===== src/rtl/clock_div_ramp_pkg.sv =====
// Shared definitions for the divider ramp sequencer: FSM encoding, divider code constants
// and the legal-step helper that keeps the divider's stall code off the bus.
package clock_div_ramp_pkg;

  typedef enum logic [1:0] {
    IDLE  = 2'd0,
    STEP  = 2'd1,
    DWELL = 2'd2
  } ramp_state_e;

  // Widest divider the helper supports; callers cast to and from their own SIZE.
  localparam int MAX_SIZE = 16;

  localparam logic [MAX_SIZE-1:0] DIV_BYPASS  = 16'd0;
  localparam logic [MAX_SIZE-1:0] DIV_ILLEGAL = 16'd1;
  localparam logic [MAX_SIZE-1:0] DIV_MIN     = 16'd2;

  // One legal move from cur toward tgt, hopping over code 1 in both directions.
  function automatic logic [MAX_SIZE-1:0] next_legal_step(
    input logic [MAX_SIZE-1:0] cur,
    input logic [MAX_SIZE-1:0] tgt
  );
    logic [MAX_SIZE-1:0] nxt;
    nxt = cur;
    if (tgt > cur) begin
      nxt = (cur == DIV_BYPASS) ? DIV_MIN : cur + 16'd1;
    end else if (tgt < cur) begin
      nxt = (cur == DIV_MIN) ? DIV_BYPASS : cur - 16'd1;
    end
    return nxt;
  endfunction

endpackage


===== src/rtl/clock_div_ramp_dwell_timer.sv =====
// Load/decrement down counter with a zero flag; load wins over decrement, stops at zero.
// Latency: load visible next cycle. No backpressure.
module clock_div_ramp_dwell_timer #(
  parameter int W = 5
) (
  input  logic         clk,
  input  logic         resetb,
  input  logic         load,
  input  logic [W-1:0] load_val,
  input  logic         dec,
  output logic         zero
);

  logic [W-1:0] cnt_q;
  logic [W-1:0] cnt_d;

  always_comb begin
    cnt_d = cnt_q;
    if (load) begin
      cnt_d = load_val;
    end else if (dec && (cnt_q != '0)) begin
      cnt_d = cnt_q - 1'b1;
    end
  end

  always_ff @(posedge clk or negedge resetb) begin
    if (!resetb) begin
      cnt_q <= '0;
    end else begin
      cnt_q <= cnt_d;
    end
  end

  assign zero = (cnt_q == '0);

endmodule


===== src/rtl/clock_div_ramp.sv =====
// Walks the divider code N one legal step at a time toward a requested target, dwelling after each step.
// Latency: k*(1+DWELL_CYCLES)+1 cycles accept-to-done. Backpressure: req_ready low while ramping; no queueing.
module clock_div_ramp
  import clock_div_ramp_pkg::*;
#(
  parameter int SIZE         = 3,
  parameter int DWELL_CYCLES = 24,
  parameter int RESET_N      = 2
) (
  input  logic            clk,
  input  logic            resetb,
  input  logic [SIZE-1:0] req_N,
  input  logic            req_valid,
  output logic            req_ready,
  output logic [SIZE-1:0] N,
  output logic            busy,
  output logic            done
);

  localparam int CNT_W = $clog2(DWELL_CYCLES + 1);
  localparam logic [CNT_W-1:0] DWELL_LOAD = CNT_W'(DWELL_CYCLES - 1);
  localparam logic [SIZE-1:0]  N_RESET    = SIZE'(RESET_N);

  ramp_state_e     state_q, state_d;
  logic [SIZE-1:0] n_q, n_d;
  logic [SIZE-1:0] target_q, target_d;
  logic            busy_q, busy_d;
  logic            ready_q, ready_d;
  logic            done_q, done_d;

  logic [SIZE-1:0] req_norm;
  logic [SIZE-1:0] n_step;
  logic            tmr_load;
  logic            tmr_dec;
  logic            tmr_zero;

  // Code 1 would stall the divider, so it is promoted to the smallest real ratio.
  assign req_norm = (req_N == SIZE'(DIV_ILLEGAL)) ? SIZE'(DIV_MIN) : req_N;
  assign n_step   = SIZE'(next_legal_step(MAX_SIZE'(n_q), MAX_SIZE'(target_q)));

  always_comb begin
    state_d  = state_q;
    n_d      = n_q;
    target_d = target_q;
    busy_d   = busy_q;
    ready_d  = ready_q;
    done_d   = 1'b0;
    tmr_load = 1'b0;
    tmr_dec  = 1'b0;

    case (state_q)
      IDLE: begin
        if (req_valid && ready_q) begin
          if (req_norm == n_q) begin
            done_d = 1'b1;
          end else begin
            target_d = req_norm;
            state_d  = STEP;
            busy_d   = 1'b1;
            ready_d  = 1'b0;
          end
        end
      end

      STEP: begin
        n_d      = n_step;
        tmr_load = 1'b1;
        state_d  = DWELL;
      end

      DWELL: begin
        if (tmr_zero) begin
          if (n_q == target_q) begin
            state_d = IDLE;
            done_d  = 1'b1;
            busy_d  = 1'b0;
            ready_d = 1'b1;
          end else begin
            state_d = STEP;
          end
        end else begin
          tmr_dec = 1'b1;
        end
      end

      default: begin
        state_d = IDLE;
        busy_d  = 1'b0;
        ready_d = 1'b1;
      end
    endcase
  end

  always_ff @(posedge clk or negedge resetb) begin
    if (!resetb) begin
      state_q  <= IDLE;
      n_q      <= N_RESET;
      target_q <= N_RESET;
      busy_q   <= 1'b0;
      ready_q  <= 1'b1;
      done_q   <= 1'b0;
    end else begin
      state_q  <= state_d;
      n_q      <= n_d;
      target_q <= target_d;
      busy_q   <= busy_d;
      ready_q  <= ready_d;
      done_q   <= done_d;
    end
  end

  clock_div_ramp_dwell_timer #(
    .W (CNT_W)
  ) u_dwell_timer (
    .clk      (clk),
    .resetb   (resetb),
    .load     (tmr_load),
    .load_val (DWELL_LOAD),
    .dec      (tmr_dec),
    .zero     (tmr_zero)
  );

  assign N         = n_q;
  assign busy      = busy_q;
  assign req_ready = ready_q;
  assign done      = done_q;

endmodule


===== config.mk =====
export PLATFORM = asap7
export DESIGN_NAME = clock_div_ramp
export DESIGN_NICKNAME = d
export VERILOG_FILES = /design/src/rtl/clock_div_ramp_pkg.sv /design/src/rtl/clock_div_ramp_dwell_timer.sv /design/src/rtl/clock_div_ramp.sv
export SDC_FILE = /design/constraint.sdc
export NUM_CORES = 1
export LEC_CHECK = 0
export BUFFER_PORTS_ARGS = -buffer_cell BUFx2_ASAP7_75t_R
export CAP_MARGIN = 20
export CORE_UTILIZATION = 40
export CORNER = BC
export CTS_BUF_LIST = BUFx4_ASAP7_75t_R BUFx8_ASAP7_75t_R
export CTS_CLUSTER_SIZE = 24
export DETAILED_ROUTE_END_ITERATION = 7
export HOLD_SLACK_MARGIN = 12.0
export PLACE_DENSITY = 0.65
export SYNTH_ARGS = -nofsm -noshare
export SYNTH_HDL_FRONTEND = slang
export SYNTH_SLANG_ARGS = --single-unit

===== constraint.sdc =====
# times in ps, capacitances in fF
create_clock -name clk -period 240 [get_ports clk]
set_clock_uncertainty 5 [all_clocks]
set_input_delay 60 -clock clk [delete_from_list [all_inputs] [get_ports clk]]
set_output_delay 60 -clock clk [all_outputs]
set_load 5 [all_outputs]

Word-level counts from Yosys, hierarchy flattened
Index checks and enable logic that the tools add are counted.
{"block": "classes", "eq_ne": 10, "n_reduce_logical": 12, "bitwise": 2, "n_lt_le_gt_ge": 2, "mux": 30, "add_sub_neg": 3}
{"op": "$mux 1", "n": 16}
{"op": "$mux 3", "n": 5}
{"op": "$mux 5", "n": 2}
{"op": "$ne 2x2->1 const B", "n": 4}
{"op": "$eq 3x3->1", "n": 2}
{"op": "$mux 2", "n": 3}
{"op": "$pmux 1 s3", "n": 2}
{"op": "$pmux 2 s3", "n": 1}
{"op": "$reduce_and 3->1", "n": 2}
{"op": "$logic_not 5->1", "n": 1}
{"op": "$reduce_and 5->1", "n": 1}
{"op": "$reduce_bool 5->1", "n": 1}
{"op": "$sub 5x1->5 const B", "n": 1}
{"op": "$reduce_bool 2->1", "n": 2}
{"op": "$add 3x1->3 const B", "n": 1}
{"op": "$eq 3x1->1 const B", "n": 1}
{"op": "$eq 3x2->1 const B", "n": 1}
{"op": "$gt 3x3->1", "n": 1}
{"op": "$logic_not 3->1", "n": 1}
{"op": "$lt 3x3->1", "n": 1}
{"op": "$sub 3x1->3 const B", "n": 1}
{"op": "$eq 2x1->1 const B", "n": 1}
{"op": "$eq 2x2->1 const B", "n": 1}
{"op": "$logic_and 1x1->1", "n": 2}
{"op": "other kinds (4)", "n": 5}
{"block": "totals", "word_cells": 66, "in_bits": 6, "reg_bits": 16, "output_inout_bits": 6}

Logic depth before layout (Yosys ltp)
Gate-level depths: netlist of run 1.
{"block": "depth", "ltp_word": 6, "depth_mapped": 7, "depth_no_buf": 6}

By module
From an unflattened synthesis of run 1, not the netlist that was laid out.
{"block": "hier_totals", "hier_cells": 127, "area_unflattened_um2": 17.481}
{"module": "clock_div_ramp", "seq_area_each_um2": 4.170, "area_each_um2": 12.480, "cells_each": 96, "instances": 1}
{"module": "clock_div_ramp_dwell_timer", "seq_area_each_um2": 1.895, "area_each_um2": 5.001, "cells_each": 31, "instances": 1}

Worst setup path after synthesis of run 1
No wires, ideal clock.
{"block": "synth_path", "path_kind": "reg2reg", "startpoint": "register n_q[2], in the netlist N[2]", "endpoint": "register n_q[0], in the netlist N[0]", "path_buffers": 0, "stages_incl_launch_ff": 7, "synth_period_minus_slack_ps": 195.5, "arrival_time_ps": 185.3, "t_required_ps": 229.8, "setup_time_ps": 5.2, "slack_ps": 44.5, "path_cell_list": "DFFASRHQNx1 INVx3 AO221x1 OA211x2 XNOR2x1 OA211x2 AO21x2"}
{"block": "synth_between", "elab_chain_cells": 4, "elab_cells_between_ends": 10, "classes_between": "order compare (2); eq/ne (1); mux (4); reduce/logical (3)"}
{"element": "start, declared", "line": "clock_div_ramp.sv:25", "source": "logic [SIZE-1:0] n_q, n_d;"}
{"element": "start signal, assigned", "line": "clock_div_ramp.sv:104", "source": "n_q <= n_d;"}
{"element": "parallel branches: the longest is 4 deep, another holds $gt 3x3->1"}
Several ways; the timed one is not identified. The select of a mux whose other input is x is not followed.
A chain may end at the register's enable or synchronous reset.

Worst setup path after layout of run 1
{"block": "layout_path", "startpoint": "register n_q[0], in the netlist N[0]", "endpoint": "register n_q[0], in the netlist N[0]"}
{"block": "layout_between", "elab_chain_cells": 4, "elab_cells_between_ends": 12, "classes_between": "add/sub (2); order compare (2); eq/ne (1); mux (4); reduce/logical (3)"}
{"element": "$sub 3x1->3 or $eq 3x2->1 (tied branches)", "line": "clock_div_ramp_pkg.sv:28", "source": "nxt = (cur == DIV_MIN) ? DIV_BYPASS : cur - 16'd1;"}
{"element": "$mux 3", "line": "clock_div_ramp_pkg.sv:28"}
{"element": "$mux 3", "line": "clock_div_ramp_pkg.sv:27", "source": "end else if (tgt < cur) begin"}
{"element": "$mux 3", "line": "clock_div_ramp_pkg.sv:25", "source": "if (tgt > cur) begin"}
Several ways; a longest one is shown, not always the timed one. The select of a mux whose other input is x is not followed.

==> results.tsv, run 1 <==
metric	value	unit
status	finished, final reports clean	
post-route insts no fill	178	
post-synthesis cell type count	30	
Tmin final	212	ps
placed cell count	174	
vias	982	
Synth warnings	1	
Syn-to-layout area delta	20.5	%
WP data arrival	242	ps
clk root buf	BUFx4	
Pins Over Slew Limit	0	
Post-DP HPWL	193	µm
initial drt markers	8	
Die Footprint	65.2	µm²
Die Ht	8.07	µm
mapped cell area	14.8	µm²
Core Region	35.6	µm²
share of cells above drive strength 1	0.328	
critical path peak fanout	7	
setup violators final	0	
f_max	4.73	GHz
first-pass GRT wire length	418	µm
Setup crit end kind	register	
vias in the first global route	1000	
final period utilization	0.881	
unrepaired setup endpoints after global routing	false	
Die Wd	8.07	µm
largest net degree at the start of global routing	17	
Starting Density	0.414	
Mapped Avg Cell Area	0.141	µm²
I/O Buffers	11	
drt drc	0	
post-layout util	0.499	
worst min-delay path class	primary input to async pin	
cts hold-fix bufs	0	
Power Dens Cells	34800	nW/µm²
gr usage total	0.0490	
Final Hold Viols	0	
WL M3	118	µm
Most used DFF post-synth	DFFASRHQNx1	
Setup TNS	0	ps
CTS tree	built	
CP startpoint kind	register	
Pwr Total	0.618	mW
leakage power total	9.22	nW
Syn Inst Count	105	
Slew Limit Headroom	0.794	
Max Cap Violations	0	
register bit total from synthesis	16	
Worst-path clk slew	15	ps
# resized after CTS	0	
Seq/Total Area, Yosys	0.411	
CTS Buf Count	3	
Rows	22	
M4 wire len	24	µm
CP Data Required Time	270	ps
placed cell area	17.3	µm²
post-route design area	17.8	µm²
Peak VDD IR	6310	µV
drt wl/cell	1.35	µm
DR vias/cell	5.52	
Total Wirelength	241	µm
H-tree levels	1	
n_diodes	0	
clk sink count	16	
total grt overflow	0	
commonest cells after routing, fill and taps aside	DFFASRHQNx1 (16), TIEHIx1 (16), INVx1 (16)	
CP Launch Point	N[0]$_DFFE_PN0P_	
wl on M2	92	µm
worst skew pair latency	37	ps
post-CTS setup buffers	0	
worst reg2reg path startpoint	N[0]$_DFFE_PN0P_	
gp weighted congestion	0.517	
maximum clock path buffer count	2	
CP Class	register to register	
Pre-antenna DRT Iters	2	
Least-Margin Pin Slew	66.0	ps
Routed Antenna Nets	0	
asr flop ratio synth	1.00	
Ports	12	
final net count	141	
-- per-layer routing --
| layer | vias to the layer above | global-route usage | share of wire |
|---|---|---|---|
| M4 | 7 | 0.0176 | 0.10 |
| M6 | 0 | 0 | 0 |
| M3 | 46 | 0.0971 | 0.49 |
| M2 | 544 | 0.109 | 0.38 |
| M5 | 0 | 0.0159 | 0.021 |
| M7 | - | 0 | 0 |
| M1 | 385 | - | - |
-- cells in the mapped netlist, types with 2 or more instances --
library cell | instances | share of area
AND2x2 | 4 | 0.024
AND3x1 | 5 | 0.030
AND4x1 | 4 | 0.028
AO21x1 | 4 | 0.024
AO21x2 | 3 | 0.021
AO32x1 | 2 | 0.016
AOI21x1 | 2 | 0.016
BUFx6f | 2 | 0.020
DFFASRHQNx1 | 16 | 0.41
INVx1 | 16 | 0.047
MAJx2 | 2 | 0.018
NAND2x1 | 11 | 0.065
OA211x2 | 4 | 0.032
OAI21x1 | 2 | 0.016
OR2x2 | 3 | 0.018
OR3x1 | 3 | 0.018
OR4x1 | 2 | 0.014
XNOR2x1 | 4 | 0.047
XNOR2x2 | 5 | 0.054
-- worst paths after layout --
check                                                endpoint  slack (ps)  cells after the start
setup / recovery                             N[0]$_DFFE_PN0P_          28                      5
hold / removal             u_dwell_timer.cnt_q[2]$_DFFE_PN0P_          23                      1
setup reg to reg                             N[0]$_DFFE_PN0P_          28                      5
hold reg to reg                         req_ready$_DFFE_PN1P_          36                      1
max in group asynchronous             target_q[1]$_DFFE_PN1P_         178                      1
min in group clk                        req_ready$_DFFE_PN1P_          36                      1
-- cell families (layout without fill, tap and decap cells) --
kind of cell / count (synthesis) / count (layout) / synth area share
compound gates: 20 / 20 / 0.156
fa+ha+maj: 2 / 2 / 0.0178
simple gates: 35 / 35 / 0.216
xor+xnor: 10 / 10 / 0.113
buf+inv: 21 / 35 / 0.0830
other cells: 1 / 16 / 0.00296
flops: 16 / 16 / 0.411
-- per-stage QoR --
stage	hold WS (ps)	worst slack, ps
final	22.6	28.5
after floorplan	29.2	44.5
after CTS	23.3	29.9
after global placement	34.5	30.9
after global routing	23.2	25.2
after detailed placement	35.2	30.0
-- final cells by class --
| class | instances | area, µm² |
|---|---|---|
| repair buffers | 12 | 0.889 |
| well taps | 44 | 1.28 |
| inverters | 19 | 0.933 |
| tie cells | 16 | 0.700 |
| fillers | 198 | 17.8 |
| multi-input cells | 67 | 7.42 |
| flip-flops and latches | 16 | 6.07 |
| clock buffers | 4 | 0.481 |
-- worst max-delay path, cell delays in order (launching register included) --
cell	delay (ps)
DFFASRHQNx1	68
XNOR2x2	30
AND4x1	33
NOR2x1	21
OA211x2	32
AO21x2	18
-- flip-flops by register name (all words and copies together) (netlist names) --
signal and flops:
N 3, busy 1, done 1, req_ready 1
state_q 2, target_q 3, u_dwell_timer.cnt_q 5
-- power breakdown --
group | switching [mW] | leakage (nW) | internal, mW
clock network | 0.0326 | 0.381 | 0.0486
registers | 0.0653 | 1.83 | 0.158
logic | 0.150 | 7.00 | 0.165
total | 0.248 | 9.22 | 0.371
Note: power is estimated with default switching activity, not from simulation.
==> run 2: changes to the inputs <==
Settings changed: CORE_UTILIZATION 40 to 60, PLACE_DENSITY 0.65 to 0.84.
==> results.tsv, run 2 (synthesis results as in run 1) <==
metric	value	unit
Die Wd	6.96	µm
Least-Margin Pin Slew	69.9	ps
Pre-antenna DRT Iters	4	
worst reg2reg path startpoint	N[0]$_DFFE_PN0P_	
Worst-path clk slew	14	ps
I/O Buffers	11	
largest net degree at the start of global routing	17	
leakage power total	9.06	nW
CP startpoint kind	register	
gr usage total	0.0619	
cts hold-fix bufs	0	
Post-DP HPWL	186	µm
final period utilization	0.880	
post-CTS setup buffers	0	
Die Ht	6.96	µm
Setup crit end kind	output pin	
clk root buf	BUFx4	
unrepaired setup endpoints after global routing	false	
largest register by flop count	u_dwell_timer.cnt_q	
vias	1011	
share of cells above drive strength 1	0.323	
final net count	141	
Starting Density	0.618	
Total Wirelength	233	µm
CTS tree	built	
drt drc	0	
Max Cap Violations	0	
Ports	12	
Routed Antenna Nets	0	
Rows	18	
CP Class	register to output pin	
Power Dens Cells	34400	nW/µm²
Setup TNS	0	ps
# resized after CTS	0	
vias in the first global route	938	
status	finished, final reports clean	
f_max	4.73	GHz
CP Launch Point	N[0]$_DFFE_PN0P_	
total grt overflow	0	
WP data arrival	146	ps
worst min-delay path class	primary input to async pin	
Pins Over Slew Limit	0	
initial drt markers	6	
CP Data Required Time	175	ps
Slew Limit Headroom	0.781	
H-tree levels	1	
Hold Slack	22.4	ps
fill count	134	
first-pass GRT wire length	385	µm
gp weighted congestion	0.487	
drt wl/cell	1.38	µm
commonest cells after routing, fill and taps aside	DFFASRHQNx1 (16), TIEHIx1 (16), INVx1 (16)	
Syn-to-layout area delta	17.7	%
setup violators final	0	
max reg flops	5	
n_diodes	0	
clk sink count	16	
CTS Buf Count	3	
Final Hold Viols	0	
maximum clock path buffer count	2	
DR vias/cell	5.98	
post-layout util	0.727	
Core Region	23.9	µm²
Pwr Total	0.597	mW
Die Footprint	48.4	µm²
Tmin final	211	ps
Peak VDD IR	14600	µV
critical path peak fanout	7	
worst skew pair latency	37	ps
==> run 2: power by group <==
part	switching, mW	leakage, nW	internal (mW)
logic	0.149	7.00	0.165
registers	0.0665	1.83	0.158
clock network	0.0289	0.228	0.0300
==> run 2: worst max-delay path, cell delays in order, from the launching register on <==
cell and delay (ps):
DFFASRHQNx1 68, INVx5 17, BUFx2 23
==> run 2: path summary, 6_finish.rpt <==
path                                                           end  slack (ps)  cells after the start
worst max-delay path                                          N[0]          29                      2
worst min-delay path            u_dwell_timer.cnt_q[0]$_DFFE_PN0P_          22                      1
worst max register to register                    N[0]$_DFFE_PN0P_          29                      5
worst min register to register               req_ready$_DFFE_PN1P_          37                      1
max in group asynchronous                         N[1]$_DFFE_PN1P_         179                      1
min in group clk                             req_ready$_DFFE_PN1P_          37                      1
==> run 2: layer usage <==
layer | wire length [µm] | up-vias | global-route usage
M1 | - | 384 | -
M2 | 86 | 560 | 0.129
M3 | 119 | 56 | 0.129
M4 | 21 | 11 | 0.0289
M5 | 6 | 0 | 0.0157
M6 | 0 | 0 | 0
M7 | 0 | - | 0
==> run 2: cell type report <==
cell class,instances,area (µm²),area share
Clock buffer,3,0.306,0.0176
Inverter,19,0.933,0.0537
Tap cell,36,1.05,0.0605
Sequential cell,16,6.07,0.349
Multi-Input combinational cell,67,7.42,0.427
Tie cell,16,0.700,0.0403
Timing Repair Buffer,12,0.889,0.0512
==> run 2: through the flow <==
step                      instance area, µm²  instances  setup WS (ps)
final                                   17.4        169           28.8
after CTS                               17.4        169           29.9
after global routing                    17.4        169           25.9
after global placement                  17.1        166           32.6
after floorplan                         15.4        120           44.5
after detailed placement                17.1        166           30.4
==> run 3: changes to the inputs <==
Settings changed: CELL_PAD_IN_SITES_DETAIL_PLACEMENT from default to 1, CELL_PAD_IN_SITES_GLOBAL_PLACEMENT from default to 1, CORE_UTILIZATION 60 to 45, PLACE_DENSITY 0.84 to 0.79.
==> results.tsv, run 3 (synthesis results as in run 1) <==
metric	value	unit
Max Cap Violations	0	
Peak VDD IR	14300	µV
worst skew pair latency	38	ps
GR Util M2	0.138	
multi-input logic area	7.42	µm²
first-pass GRT wire length	450	µm
CP Class	register to output pin	
final period utilization	0.891	
leakage power total	9.22	nW
Pwr Total	0.622	mW
vias in the first global route	992	
Die Wd	7.73	µm
critical path peak fanout	8	
n_diodes	0	
Die Footprint	59.7	µm²
f_max	4.67	GHz
CP Data Required Time	175	ps
M4 wire len	17	µm
Starting Density	0.482	
GRT Max-Usage Layer	M2	
unrepaired setup endpoints after global routing	false	
Syn-to-layout area delta	19.7	%
Final Hold Viols	0	
status	finished, final reports clean	
Routed Antenna Nets	0	
CTS Buf Count	3	
clk sink count	16	
drt drc	0	
Die Ht	7.73	µm
worst slack, placed	29.9	ps
Power Dens Cells	35200	nW/µm²
gp weighted congestion	0.510	
CP startpoint kind	register	
vias	978	
CTS tree	built	
Total Wirelength	263	µm
Least-Margin Pin Slew	69.8	ps
Tmin final	214	ps
GR Util M3	0.115	
Rows	20	
post-layout util	0.577	
Setup TNS	0	ps
maximum clock path buffer count	2	
share of cells above drive strength 1	0.328	
cts hold-fix bufs	0	
gr usage total	0.0593	
setup violators final	0	
Setup crit end kind	output pin	
I/O Buffers	11	
drt wl/cell	1.51	µm
total grt overflow	0	
WP data arrival	149	ps
largest net degree at the start of global routing	17	
wl on M2	110	µm
post-CTS setup buffers	0	
H-tree levels	1	
clk root buf	BUFx4	
commonest cells after routing, fill and taps aside	DFFASRHQNx1 (16), TIEHIx1 (16), INVx1 (16)	
Pins Over Slew Limit	0	
Slew Limit Headroom	0.782	
WL M3	127	µm
Ports	12	
Post-DP HPWL	213	µm
Pre-antenna DRT Iters	4	
DR vias/cell	5.62	
fill count	221	
Worst-path clk slew	15	ps
M4 track demand over resource	0.0224	
sequential cell area	6.07	µm²
Core Region	30.6	µm²
worst min-delay path class	primary input to async pin	
initial drt markers	24	
fin worst setup slack	26.1	ps
final net count	141	
largest register by flop count	u_dwell_timer.cnt_q	
# resized after CTS	0	
max reg flops	5	
==> run 3: worst max-delay path, cell delays in order, from the launching register on <==
cell and delay (ps):
DFFASRHQNx1 69, INVx2 17, BUFx2 23
==> run 3: routing by layer <==
layer  part of all wire  vias to the layer above
M7                    0                        -
M6                    0                        0
M5                0.027                        0
M4                0.065                       14
M3                 0.48                       42
M2                 0.42                      536
M1                    -                      386
==> run 3: per-stage QoR <==
stage,hold slack (ps),cells,cell area [µm²]
detailed placement,35.0,170,17.2
floorplan,29.2,120,15.4
global placement,34.6,170,17.2
finish,22.2,174,17.7
global route,22.2,174,17.7
CTS,22.6,174,17.7
==> run 3: final timing paths <==
kind	start	to	slack (ps)	cells past startpoint
min reg2reg	req_ready$_DFFE_PN1P_	req_ready$_DFFE_PN1P_	35	1
max	N[1]$_DFFE_PN1P_	N[1]	26	2
max in group asynchronous	resetb	target_q[1]$_DFFE_PN1P_	179	1
max reg2reg	N[1]$_DFFE_PN1P_	target_q[1]$_DFFE_PN1P_	28	6
min in group clk	req_ready$_DFFE_PN1P_	req_ready$_DFFE_PN1P_	35	1
min	resetb	N[2]$_DFFE_PN0P_	22	1
==> run 3: area by class of cell <==
| cell class | count | share of cell area |
|---|---|---|
| Multi-Input combinational cell | 67 | 0.420 |
| Sequential cell | 16 | 0.344 |
| Tap cell | 40 | 0.0661 |
| Inverter | 19 | 0.0528 |
| Timing Repair Buffer | 12 | 0.0504 |
| Tie cell | 16 | 0.0396 |
| Clock buffer | 4 | 0.0273 |
==> run 3: report_power, final <==
group	switching, mW	internal (mW)	total, mW
Clock	0.0330	0.0486	0.0815
Sequential	0.0678	0.158	0.225
Combinational	0.150	0.165	0.315
Total	0.251	0.371	0.622
